===== src/rtl/pipe_pkg.sv =====
// Shared definitions for the fetch/decode pipeline buffers: default field
// widths, the bubble instruction and the entry record passed from IF to ID.
package pipe_pkg;

  localparam int unsigned ADDR_W_DEF  = 16;
  localparam int unsigned INSTR_W_DEF = 16;

  // Instruction presented downstream when no real entry is available.
  localparam logic [INSTR_W_DEF-1:0] NOP_INSTR_DEF = 16'h0000;

  // One fetched instruction together with the address it came from.
  typedef struct packed {
    logic [ADDR_W_DEF-1:0]  addr;
    logic [INSTR_W_DEF-1:0] instr;
  } if_id_entry_t;

endpackage : pipe_pkg


===== src/rtl/pipe_ptr_ctrl.sv =====
// Read/write pointer and occupancy tracker for a power-of-two circular
// buffer. Occupancy is kept as its own counter so that full and empty never
// alias when the pointers are equal. A flush empties the buffer in one edge
// and overrides any push or pop requested on that edge.
module pipe_ptr_ctrl #(
  parameter  int unsigned DEPTH = 2,
  localparam int unsigned PTR_W = $clog2(DEPTH),
  localparam int unsigned CNT_W = PTR_W + 1
) (
  input  logic             clk,
  input  logic             rst_n,
  input  logic             push_req,
  input  logic             pop_req,
  input  logic             flush,
  output logic             push,
  output logic             pop,
  output logic [PTR_W-1:0] wr_ptr,
  output logic [PTR_W-1:0] rd_ptr,
  output logic [CNT_W-1:0] count,
  output logic             full,
  output logic             empty
);

  logic [PTR_W-1:0] wr_ptr_q, wr_ptr_d;
  logic [PTR_W-1:0] rd_ptr_q, rd_ptr_d;
  logic [CNT_W-1:0] count_q, count_d;
  logic             full_s;
  logic             empty_s;
  logic             push_s;
  logic             pop_s;

  // Qualify requests against current occupancy; flush suppresses both.
  always_comb begin
    full_s  = (count_q == CNT_W'(DEPTH));
    empty_s = (count_q == {CNT_W{1'b0}});
    push_s  = push_req && !full_s  && !flush;
    pop_s   = pop_req  && !empty_s && !flush;
  end

  // Next-state for pointers and occupancy; pointers wrap by natural overflow.
  always_comb begin
    wr_ptr_d = wr_ptr_q;
    rd_ptr_d = rd_ptr_q;
    count_d  = count_q;
    if (flush) begin
      wr_ptr_d = {PTR_W{1'b0}};
      rd_ptr_d = {PTR_W{1'b0}};
      count_d  = {CNT_W{1'b0}};
    end else begin
      if (push_s) begin
        wr_ptr_d = wr_ptr_q + PTR_W'(1);
      end else begin
        wr_ptr_d = wr_ptr_q;
      end
      if (pop_s) begin
        rd_ptr_d = rd_ptr_q + PTR_W'(1);
      end else begin
        rd_ptr_d = rd_ptr_q;
      end
      case ({push_s, pop_s})
        2'b10:   count_d = count_q + CNT_W'(1);
        2'b01:   count_d = count_q - CNT_W'(1);
        default: count_d = count_q;
      endcase
    end
  end

  // Pointer/occupancy state, updated on the falling edge like the datapath.
  always_ff @(negedge clk or negedge rst_n) begin
    if (!rst_n) begin
      wr_ptr_q <= {PTR_W{1'b0}};
      rd_ptr_q <= {PTR_W{1'b0}};
      count_q  <= {CNT_W{1'b0}};
    end else begin
      wr_ptr_q <= wr_ptr_d;
      rd_ptr_q <= rd_ptr_d;
      count_q  <= count_d;
    end
  end

  // Drive outputs from the registered state and qualified strobes.
  always_comb begin
    push   = push_s;
    pop    = pop_s;
    wr_ptr = wr_ptr_q;
    rd_ptr = rd_ptr_q;
    count  = count_q;
    full   = full_s;
    empty  = empty_s;
  end

endmodule : pipe_ptr_ctrl


===== src/rtl/if_id_pipe_buf.sv =====
// IF/ID pipeline buffer: a DEPTH-entry queue of {addr, instr} pairs with
// valid/ready on both sides, one-edge flush, a NOP bubble when empty and a
// saturating count of edges on which ID stalled a valid head entry.
module if_id_pipe_buf
  import pipe_pkg::*;
#(
  parameter  int unsigned              ADDR_W    = ADDR_W_DEF,
  parameter  int unsigned              INSTR_W   = INSTR_W_DEF,
  parameter  int unsigned              DEPTH     = 2,
  parameter  logic [INSTR_W-1:0]       NOP_INSTR = INSTR_W'(NOP_INSTR_DEF),
  parameter  int unsigned              CNT_W     = 16,
  localparam int unsigned              PTR_W     = $clog2(DEPTH),
  localparam int unsigned              OCC_W     = PTR_W + 1
) (
  input  logic               clk,
  input  logic               rst_n,
  input  logic               in_valid,
  output logic               in_ready,
  input  logic [ADDR_W-1:0]  in_addr,
  input  logic [INSTR_W-1:0] in_instr,
  output logic               out_valid,
  input  logic               out_ready,
  output logic [ADDR_W-1:0]  out_addr,
  output logic [INSTR_W-1:0] out_instr,
  input  logic               flush,
  input  logic               clr_stats,
  output logic [OCC_W-1:0]   count,
  output logic [CNT_W-1:0]   stall_cnt
);

  logic             push_s;
  logic             pop_s;
  logic [PTR_W-1:0] wr_ptr_s;
  logic [PTR_W-1:0] rd_ptr_s;
  logic [OCC_W-1:0] count_s;
  logic             full_s;
  logic             empty_s;

  // Storage is deliberately left unreset; empty masking hides stale data.
  logic [ADDR_W-1:0]  mem_addr_q  [DEPTH];
  logic [INSTR_W-1:0] mem_instr_q [DEPTH];

  logic [CNT_W-1:0] stall_cnt_q, stall_cnt_d;
  logic             stall_inc_s;

  pipe_ptr_ctrl #(
    .DEPTH (DEPTH)
  ) u_ptr_ctrl (
    .clk      (clk),
    .rst_n    (rst_n),
    .push_req (in_valid),
    .pop_req  (out_ready),
    .flush    (flush),
    .push     (push_s),
    .pop      (pop_s),
    .wr_ptr   (wr_ptr_s),
    .rd_ptr   (rd_ptr_s),
    .count    (count_s),
    .full     (full_s),
    .empty    (empty_s)
  );

  // Capture the accepted fetch entry into the tail slot.
  always_ff @(negedge clk) begin
    if (push_s) begin
      mem_addr_q[wr_ptr_s]  <= in_addr;
      mem_instr_q[wr_ptr_s] <= in_instr;
    end
  end

  // Present the head entry, or a bubble with zero address when empty.
  always_comb begin
    in_ready  = !full_s;
    out_valid = !empty_s;
    count     = count_s;
    if (empty_s) begin
      out_addr  = {ADDR_W{1'b0}};
      out_instr = NOP_INSTR;
    end else begin
      out_addr  = mem_addr_q[rd_ptr_s];
      out_instr = mem_instr_q[rd_ptr_s];
    end
  end

  // Stall counter next value: clear wins, otherwise saturating increment.
  always_comb begin
    stall_inc_s = out_valid && !out_ready && !flush;
    stall_cnt_d = stall_cnt_q;
    if (clr_stats) begin
      stall_cnt_d = {CNT_W{1'b0}};
    end else if (stall_inc_s && (stall_cnt_q != {CNT_W{1'b1}})) begin
      stall_cnt_d = stall_cnt_q + CNT_W'(1);
    end else begin
      stall_cnt_d = stall_cnt_q;
    end
  end

  // Stall counter state.
  always_ff @(negedge clk or negedge rst_n) begin
    if (!rst_n) begin
      stall_cnt_q <= {CNT_W{1'b0}};
    end else begin
      stall_cnt_q <= stall_cnt_d;
    end
  end

  // Expose the stall counter.
  always_comb begin
    stall_cnt = stall_cnt_q;
  end

endmodule : if_id_pipe_buf


===== config.mk =====
export PLATFORM = ihp-sg13g2
export DESIGN_NAME = if_id_pipe_buf
export DESIGN_NICKNAME = d
export VERILOG_FILES = /design/src/rtl/pipe_pkg.sv /design/src/rtl/pipe_ptr_ctrl.sv /design/src/rtl/if_id_pipe_buf.sv
export SDC_FILE = /design/constraint.sdc
export NUM_CORES = 1
export LEC_CHECK = 0
export BUFFER_PORTS_ARGS = -buffer_cell sg13g2_buf_2
export CELL_PAD_IN_SITES_DETAIL_PLACEMENT = 1
export CELL_PAD_IN_SITES_GLOBAL_PLACEMENT = 1
export CORE_ASPECT_RATIO = 1.5
export CORE_MARGIN = 22
export CORE_UTILIZATION = 40
export CTS_CLUSTER_DIAMETER = 120
export DETAILED_ROUTE_END_ITERATION = 6
export PLACE_DENSITY = 0.81
export SETUP_SLACK_MARGIN = 0.15
export SLEW_MARGIN = 20
export SYNTH_ARGS = -nofsm -noshare
export SYNTH_HDL_FRONTEND = slang
export SYNTH_SLANG_ARGS = --single-unit

===== constraint.sdc =====
create_clock -name clk -period 1.3 [get_ports clk]
set_input_delay 0.26 -clock clk [delete_from_list [all_inputs] [get_ports clk]]
set_output_delay 0.26 -clock clk [all_outputs]
set_load 0.05 [all_outputs]

===== ihp-sg13g2_excerpts/config.mk =====
# From ihp-sg13g2/config.mk (excerpt)
# A value set with ?= is a default, which the design's own settings replace.
export DONT_USE_CELLS += \
sg13g2_lgcp_1 \
sg13g2_sighold \
sg13g2_slgcp_1 \
sg13g2_dfrbp_2
export CORE_MARGIN ?= 17.5
export PLACE_DENSITY ?= 0.65
export MIN_ROUTING_LAYER    ?= Metal2
export MAX_ROUTING_LAYER    ?= Metal5

===== ihp-sg13g2_excerpts/tech.lef =====
# From ihp-sg13g2/lef/sg13g2_tech.lef (excerpt)
LAYER Metal1
  TYPE ROUTING ;
  DIRECTION HORIZONTAL ;
  PITCH 0.42 ;
  WIDTH 0.16 ;
END Metal1
LAYER Metal2
  TYPE ROUTING ;
  DIRECTION VERTICAL ;
  PITCH 0.48 ;
  WIDTH 0.20 ;
END Metal2
LAYER Metal3
  TYPE ROUTING ;
  DIRECTION HORIZONTAL ;
  PITCH 0.42 ;
  WIDTH 0.20 ;
END Metal3
LAYER Metal4
  TYPE ROUTING ;
  DIRECTION VERTICAL ;
  PITCH 0.48 ;
  WIDTH 0.20 ;
END Metal4
LAYER Metal5
  TYPE ROUTING ;
  DIRECTION HORIZONTAL ;
  PITCH 0.42 ;
  WIDTH 0.20 ;
END Metal5
# From ihp-sg13g2/lef/sg13g2_stdcell.lef (excerpt)
SITE CoreSite
  CLASS CORE ;
  SIZE 0.48 BY 3.78 ;
END CoreSite

===== ihp-sg13g2_excerpts/setRC.tcl =====
# From ihp-sg13g2/setRC.tcl (excerpt)
# kohm/um and pF/um, for estimates until the routed wires are extracted.
set_layer_rc -layer Metal2 -resistance 2.53519E-03 -capacitance 1.69121E-04
set_layer_rc -layer Metal3 -resistance 1.54329E-03 -capacitance 1.82832E-04
set_layer_rc -layer Metal4 -resistance 6.31424E-04 -capacitance 1.66454E-04
set_layer_rc -layer Metal5 -resistance 6.84051E-04 -capacitance 8.57431E-05
set_wire_rc -signal -resistance 2.07259E-03 -capacitance 1.73072E-04
set_wire_rc -clock -resistance 2.48603E-03 -capacitance 1.44812E-04

===== ihp-sg13g2_excerpts/cells.lib =====
/* An excerpt, not the whole library; the values are those that the flow read. Cells: for some kinds
   of gate, the type with the most total area after synthesis. Other cells, attributes and tables
   are omitted. */
/* ihp-sg13g2/lib/sg13g2_stdcell_typ_1p20V_25C.lib */
library (sg13g2_stdcell_typ_1p20V_25C) {
  delay_model : table_lookup;
  capacitive_load_unit (1,pf);
  leakage_power_unit : "1pW";
  time_unit : "1ns";
  voltage_unit : "1V";
  nom_temperature : 25;
  nom_voltage : 1.2;
  operating_conditions (sg13g2_stdcell_typ_1p20V_25C) {
    process : 1;
    temperature : 25;
    voltage : 1.2;
  }
  cell (sg13g2_a21oi_1) {
    area : 9.072;
    cell_leakage_power : 114.477;
    pin (Y) {
      direction : "output";
      function : "!((A1*A2)+B1)";
    }
    pin (A1) {
      direction : "input";
      capacitance : 0.00301392;
    }
    pin (A2) {
      direction : "input";
      capacitance : 0.00304949;
    }
    pin (B1) {
      direction : "input";
      capacitance : 0.00287829;
    }
  }
  cell (sg13g2_dfrbpq_1) {
    area : 48.9888;
    cell_leakage_power : 510.516;
    pin (Q) {
      direction : "output";
      function : "IQ";
    }
    pin (CLK) {
      direction : "input";
      capacitance : 0.00276968;
    }
    pin (D) {
      direction : "input";
      capacitance : 0.00141962;
    }
    pin (RESET_B) {
      direction : "input";
      capacitance : 0.00508666;
    }
    ff (IQ,IQN) {
      clear : "RESET_B'";
      clocked_on : "CLK";
      next_state : "D";
    }
  }
  cell (sg13g2_mux2_1) {
    area : 18.144;
    cell_leakage_power : 246.339;
    pin (X) {
      direction : "output";
      function : "(!S*A0)+(S*A1)";
    }
    pin (A0) {
      direction : "input";
      capacitance : 0.00278055;
    }
    pin (A1) {
      direction : "input";
      capacitance : 0.00288461;
    }
    pin (S) {
      direction : "input";
      capacitance : 0.00505031;
    }
  }
  cell (sg13g2_nand2b_1) {
    area : 9.072;
    cell_leakage_power : 128.618;
    pin (Y) {
      direction : "output";
      function : "!(!A_N*B)";
    }
    pin (A_N) {
      direction : "input";
      capacitance : 0.00224218;
    }
    pin (B) {
      direction : "input";
      capacitance : 0.00302537;
    }
  }
  cell (sg13g2_nor3_1) {
    area : 9.072;
    cell_leakage_power : 95.0841;
    pin (Y) {
      direction : "output";
      function : "!(A+B+C)";
    }
    pin (A) {
      direction : "input";
      capacitance : 0.00301098;
    }
    pin (B) {
      direction : "input";
      capacitance : 0.00302226;
    }
    pin (C) {
      direction : "input";
      capacitance : 0.00289876;
    }
  }
}

Word level (Yosys, flattened, before mapping)
Memory sizes are Yosys's and may differ from the RTL's.
Index checks and enable logic that the tools add are counted.
- word-level logic and storage cells: 43
- memory bits (writable): 64
- flip-flop bits (word level): 20
- memories: 2
- bits of input ports: 38
- memories (memory ; words ; bits a word ; read ports ; clocked after Yosys merged registers in ; write ports ; line ; text):
    mem_addr_q ; 2 ; 16 ; 1 ; 0 ; 1 ; if_id_pipe_buf.sv:40 ; logic [ADDR_W-1:0] mem_addr_q [DEPTH];
    mem_instr_q ; 2 ; 16 ; 1 ; 0 ; 1 ; if_id_pipe_buf.sv:41 ; logic [INSTR_W-1:0] mem_instr_q [DEPTH];
- eq/ne operators: 4
- add/sub/neg operators: 5
- multiplexer cells: 12
- reductions and logical operators: 16
- operators by type and width (kind ; number):
    $mux 16 ; 4
    $add 16x1->16 const B ; 1
    $ne 16x16->1 const B ; 1
    $logic_and 1x1->1 ; 7
    $mux 1 ; 6
    $reduce_bool 2->1 ; 3
    $eq 2x2->1 const B ; 2
    $logic_not 1->1 ; 4
    $pmux 2 s2 ; 1
    $reduce_bool 3->1 ; 1
    $add 1x1->1 const B ; 2
    $add 2x1->2 const B ; 1
    $eq 2x1->1 const B ; 1
    $logic_not 2->1 ; 1
    $mux 2 ; 1
    $sub 2x1->2 const B ; 1

Longest topological paths before layout
- depth in word-level cells: 7
- depth in mapped cells: 6

By module
From an unflattened synthesis, not the netlist that was laid out.
- cell total of the unflattened synthesis: 380
- area, all modules: 7417.3 sq um
- modules (own cells, without submodules) (module ; sequential area each (sq um) ; area each (sq um) ; times used ; cells an instance):
    if_id_pipe_buf ; 3919.1 ; 6983.6 ; 1 ; 352
    pipe_ptr_ctrl ; 196.0 ; 433.6 ; 1 ; 28

The excerpt's cells in the synthesized netlist
- instances and area (library cell ; number ; area (sq um)):
    dfrbpq_1 ; 84 ; 4115.1
    mux2_1 ; 69 ; 1251.9
    a21oi_1 ; 47 ; 426.4
    nand2b_1 ; 33 ; 299.4
    nor3_1 ; 9 ; 81.6
    other types (29) ; 136 ; 1251.9
    all cells ; 378 ; 7426.3

==> impl_metrics.yaml <==
status:
  outcome: "finished with violations"
  violations_in_the_final_reports: "fanout limit, setup timing"
route:
  ant_nets: 0
  drt-pass1-iter-count: 5
  drcViolationCount: 0
  detail_route.iter0.violations: 365
  viasPerCell: 6.18
  detailroute.via_count: 4928
  route.detailed.wl_per_inst_um: 37.9
  totalWireLength_um: 30200
cells_and_area:
  area_added_between_synthesis_and_finish_pct: 81.9
  share_of_cells_above_drive_strength_1: 0.332
  fin_nets: 826
  diodes: 0
  finish.utilization: 0.750
  final_cell_area_sq_um: 13500
worst_setup_path:
  crit_arrival_ns: 1.73
  crit_top_cell: "sg13g2_buf_8"
  slowest_stage: "sg13g2_dfrbpq_2"
  critical_path_required_ns: 1.04
  cp_max_fanout: 8
  setup.worst_path.end_class: "primary output"
  path_cells: "buf_2, buf_8, nand2b_2, a21oi_2, buf_8"
  worst-setup-path-type: "reg2out"
  critical_path.startpoint_type: "register"
  worst_path_largest_cell_delay_ns: 0.22
timing:
  hold-worst-slack_ns: 0.393
  finClkSkew_ns: 0.0457
  hold_viol: 0
  pins_over_their_fanout_limit: 1
  unrepaired_setup_endpoints_after_global_routing: "true"
  timing_worst_slew_pin_value_ns: 0.254
  setup-violations-final: 132
  postLayoutSetupSlackWorst_ns: -0.686
  timing.slew.headroom: 0.899
  final_number_of_max_transition_violations: 0
job:
  maxCapViolCount: 0
yosys:
  synthFlopType: "sg13g2_dfrbpq_1"
  synthCells: 378
  ys.warnings.count: 1
  synth_area_sq_um: 7430
  postSynthRegisterBits: 84
  postSynthAreaPerCell_sq_um: 19.6
  post_synth_num_cell_types: 34
  yosysSeqAreaShare: 0.554
clock_tree:
  cts.htree.levels: 4
  clock_tree_root_driver_cell: "sg13g2_buf_8"
  cts.reportedPaths.clkPinSlew_ns: 0.03
  clock_sinks: 84
  number_of_hold_buffers_added_after_cts: 0
  numCtsBuffers: 17
  cts_tree: "built"
  clock_path_buffers: 2
  worst_skew_pair.late_latency_ns: 0.35
place:
  portBuffers: 89
  place_worst_setup_slack_ns: -0.442
  placedInstanceArea_sq_um: 10100
  dpl.hpwl_um: 14000
  gp_congestion: 0.533
hold_path:
  holdCritPathClass: "reg2reg"
global_routing:
  pin_count_of_the_biggest_net_entering_global_routing: 17
  via_count_of_the_first_global_routing_pass: 4541
  initial_antenna_violation_count: 0
  grt_first_pass_wirelength_um: 36800
  grtUsageTotal: 0.105
  overflow: 0
floorplanning:
  floorplan.die_area_sq_um: 32700
  num_tap_cells: 0
  chipWidth_um: 155
  start_util: 0.412
  std_cell_rows: 43
  top_level_ports: 90
  core_sq_um: 18000
  die_height_um: 211
power:
  total_power_mw: 10.3
  power.ir.vdd_worst_mv: 11.7
  total_leakage_power_nw: 338
  power_density_nw_per_um2: 761
-- cell usage after synthesis, types with 3 or more instances --
cell type | number | share of area
sg13g2_a21oi_1 | 47 | 0.057
sg13g2_and3_1 | 3 | 0.0051
sg13g2_and4_1 | 4 | 0.0078
sg13g2_buf_1 | 11 | 0.011
sg13g2_buf_2 | 6 | 0.0073
sg13g2_buf_8 | 3 | 0.0095
sg13g2_dfrbpq_1 | 84 | 0.55
sg13g2_inv_1 | 10 | 0.0073
sg13g2_mux2_1 | 69 | 0.17
sg13g2_nand2_1 | 39 | 0.038
sg13g2_nand2b_1 | 33 | 0.040
sg13g2_nand3_1 | 9 | 0.011
sg13g2_nand4_1 | 4 | 0.0059
sg13g2_nor2_1 | 11 | 0.011
sg13g2_nor2b_1 | 8 | 0.0098
sg13g2_nor3_1 | 9 | 0.011
sg13g2_o21ai_1 | 6 | 0.0073
-- cells in the final DEF (no fill, tap or decap), types with 4 or more instances in the layout --
master and instances:
sg13g2_buf_1 115, sg13g2_inv_1 104, sg13g2_buf_8 78, sg13g2_mux2_1 69, sg13g2_dfrbpq_1 65, sg13g2_tiehi 64, sg13g2_buf_2 49, sg13g2_a21oi_2 39
sg13g2_buf_16 39, sg13g2_nand2_1 29, sg13g2_nand2b_1 26, sg13g2_dfrbpq_2 19, sg13g2_nor2_1 10, sg13g2_nand2_2 10, sg13g2_nand3_1 9, sg13g2_nand2b_2 8
sg13g2_a21oi_1 8, sg13g2_o21ai_1 6, sg13g2_nor2b_1 5, sg13g2_nor3_2 5, sg13g2_nor3_1 5, sg13g2_nand4_1 4
-- layer usage --
metal	wire length, um	share of wire	vias up	global-route usage
Metal5	26	0.00086	-	0
Metal4	2480	0.082	8	0.00704
Metal3	9500	0.31	294	0.118
Metal2	18200	0.60	2470	0.318
Metal1	-	-	2156	-
-- report_power, final --
| part | internal (mW) | total (mW) | switching, mW |
|---|---|---|---|
| logic | 1.14 | 2.11 | 0.975 |
| clock network | 2.08 | 3.67 | 1.59 |
| registers | 4.22 | 4.49 | 0.273 |
-- through the flow --
stage / setup TNS [ns] / cells
final: -33.59 / 798
after global routing: -37.96 / 798
after CTS: -28.46 / 772
after detailed placement: -42.86 / 646
after global placement: -39.32 / 646
after floorplan: -29.24 / 441
-- timing repair --
item                                    in CTS  in global routing
gates cloned                                 0                  0
gates resized for setup                    166                 47
endpoints found under the setup margin     134                134
setup buffers                               14                 26
pin swaps                                   29                 25
-- state kept, by name (all words and copies together) (netlist names) --
signal             cells
u_ptr_ctrl.count       2
stall_cnt             16
u_ptr_ctrl.rd_ptr      1
mem_instr_q           32
u_ptr_ctrl.wr_ptr      1
mem_addr_q            32
-- worst paths after layout --
kind | from | to | slack (ns) | depth (start not counted)
max in group asynchronous | rst_n | stall_cnt[2] | 0.28 | 2
setup reg to reg | stall_cnt[2] | stall_cnt[6] | -0.09 | 8
min in group asynchronous | rst_n | stall_cnt[4] | 0.84 | 1
setup / recovery | u_ptr_ctrl.rd_ptr | out_instr[7] | -0.69 | 5
hold reg to reg | mem_instr_q[0][1] | mem_instr_q[0][1] | 0.39 | 2
hold / removal | mem_instr_q[0][1] | mem_instr_q[0][1] | 0.39 | 2
-- area by class of cell --
class	count	area [sq um]
Clock buffer	17	749
Clock inverter	96	523
Inverter	10	79.8
Multi-Input combinational cell	261	3380
Fill cell	1042	4510
Sequential cell	84	4150
Tie cell	64	464
Timing Repair Buffer	266	4170
-- worst max-delay path, delay by kind of cell, from the launching register on --
family / cells / cell delay (ns)
AOI/OAI and AO/OA: 1 / 0.10
buffers and inverters: 3 / 0.32
DFF: 1 / 0.22
and+or+nand+nor: 1 / 0.12
-- kinds of logic after synthesis --
family                    after synthesis  share of synthesized area
muxes                                  69                      0.169
DFF                                    84                      0.554
other                                   1                   0.000977
buffers and inverters                  32                     0.0379
AOI/OAI and AO/OA                      56                     0.0704
and+or+nand+nor                       134                      0.164
xor gates and xnor gates                2                    0.00391
Note: power is estimated with default switching activity, not from simulation.
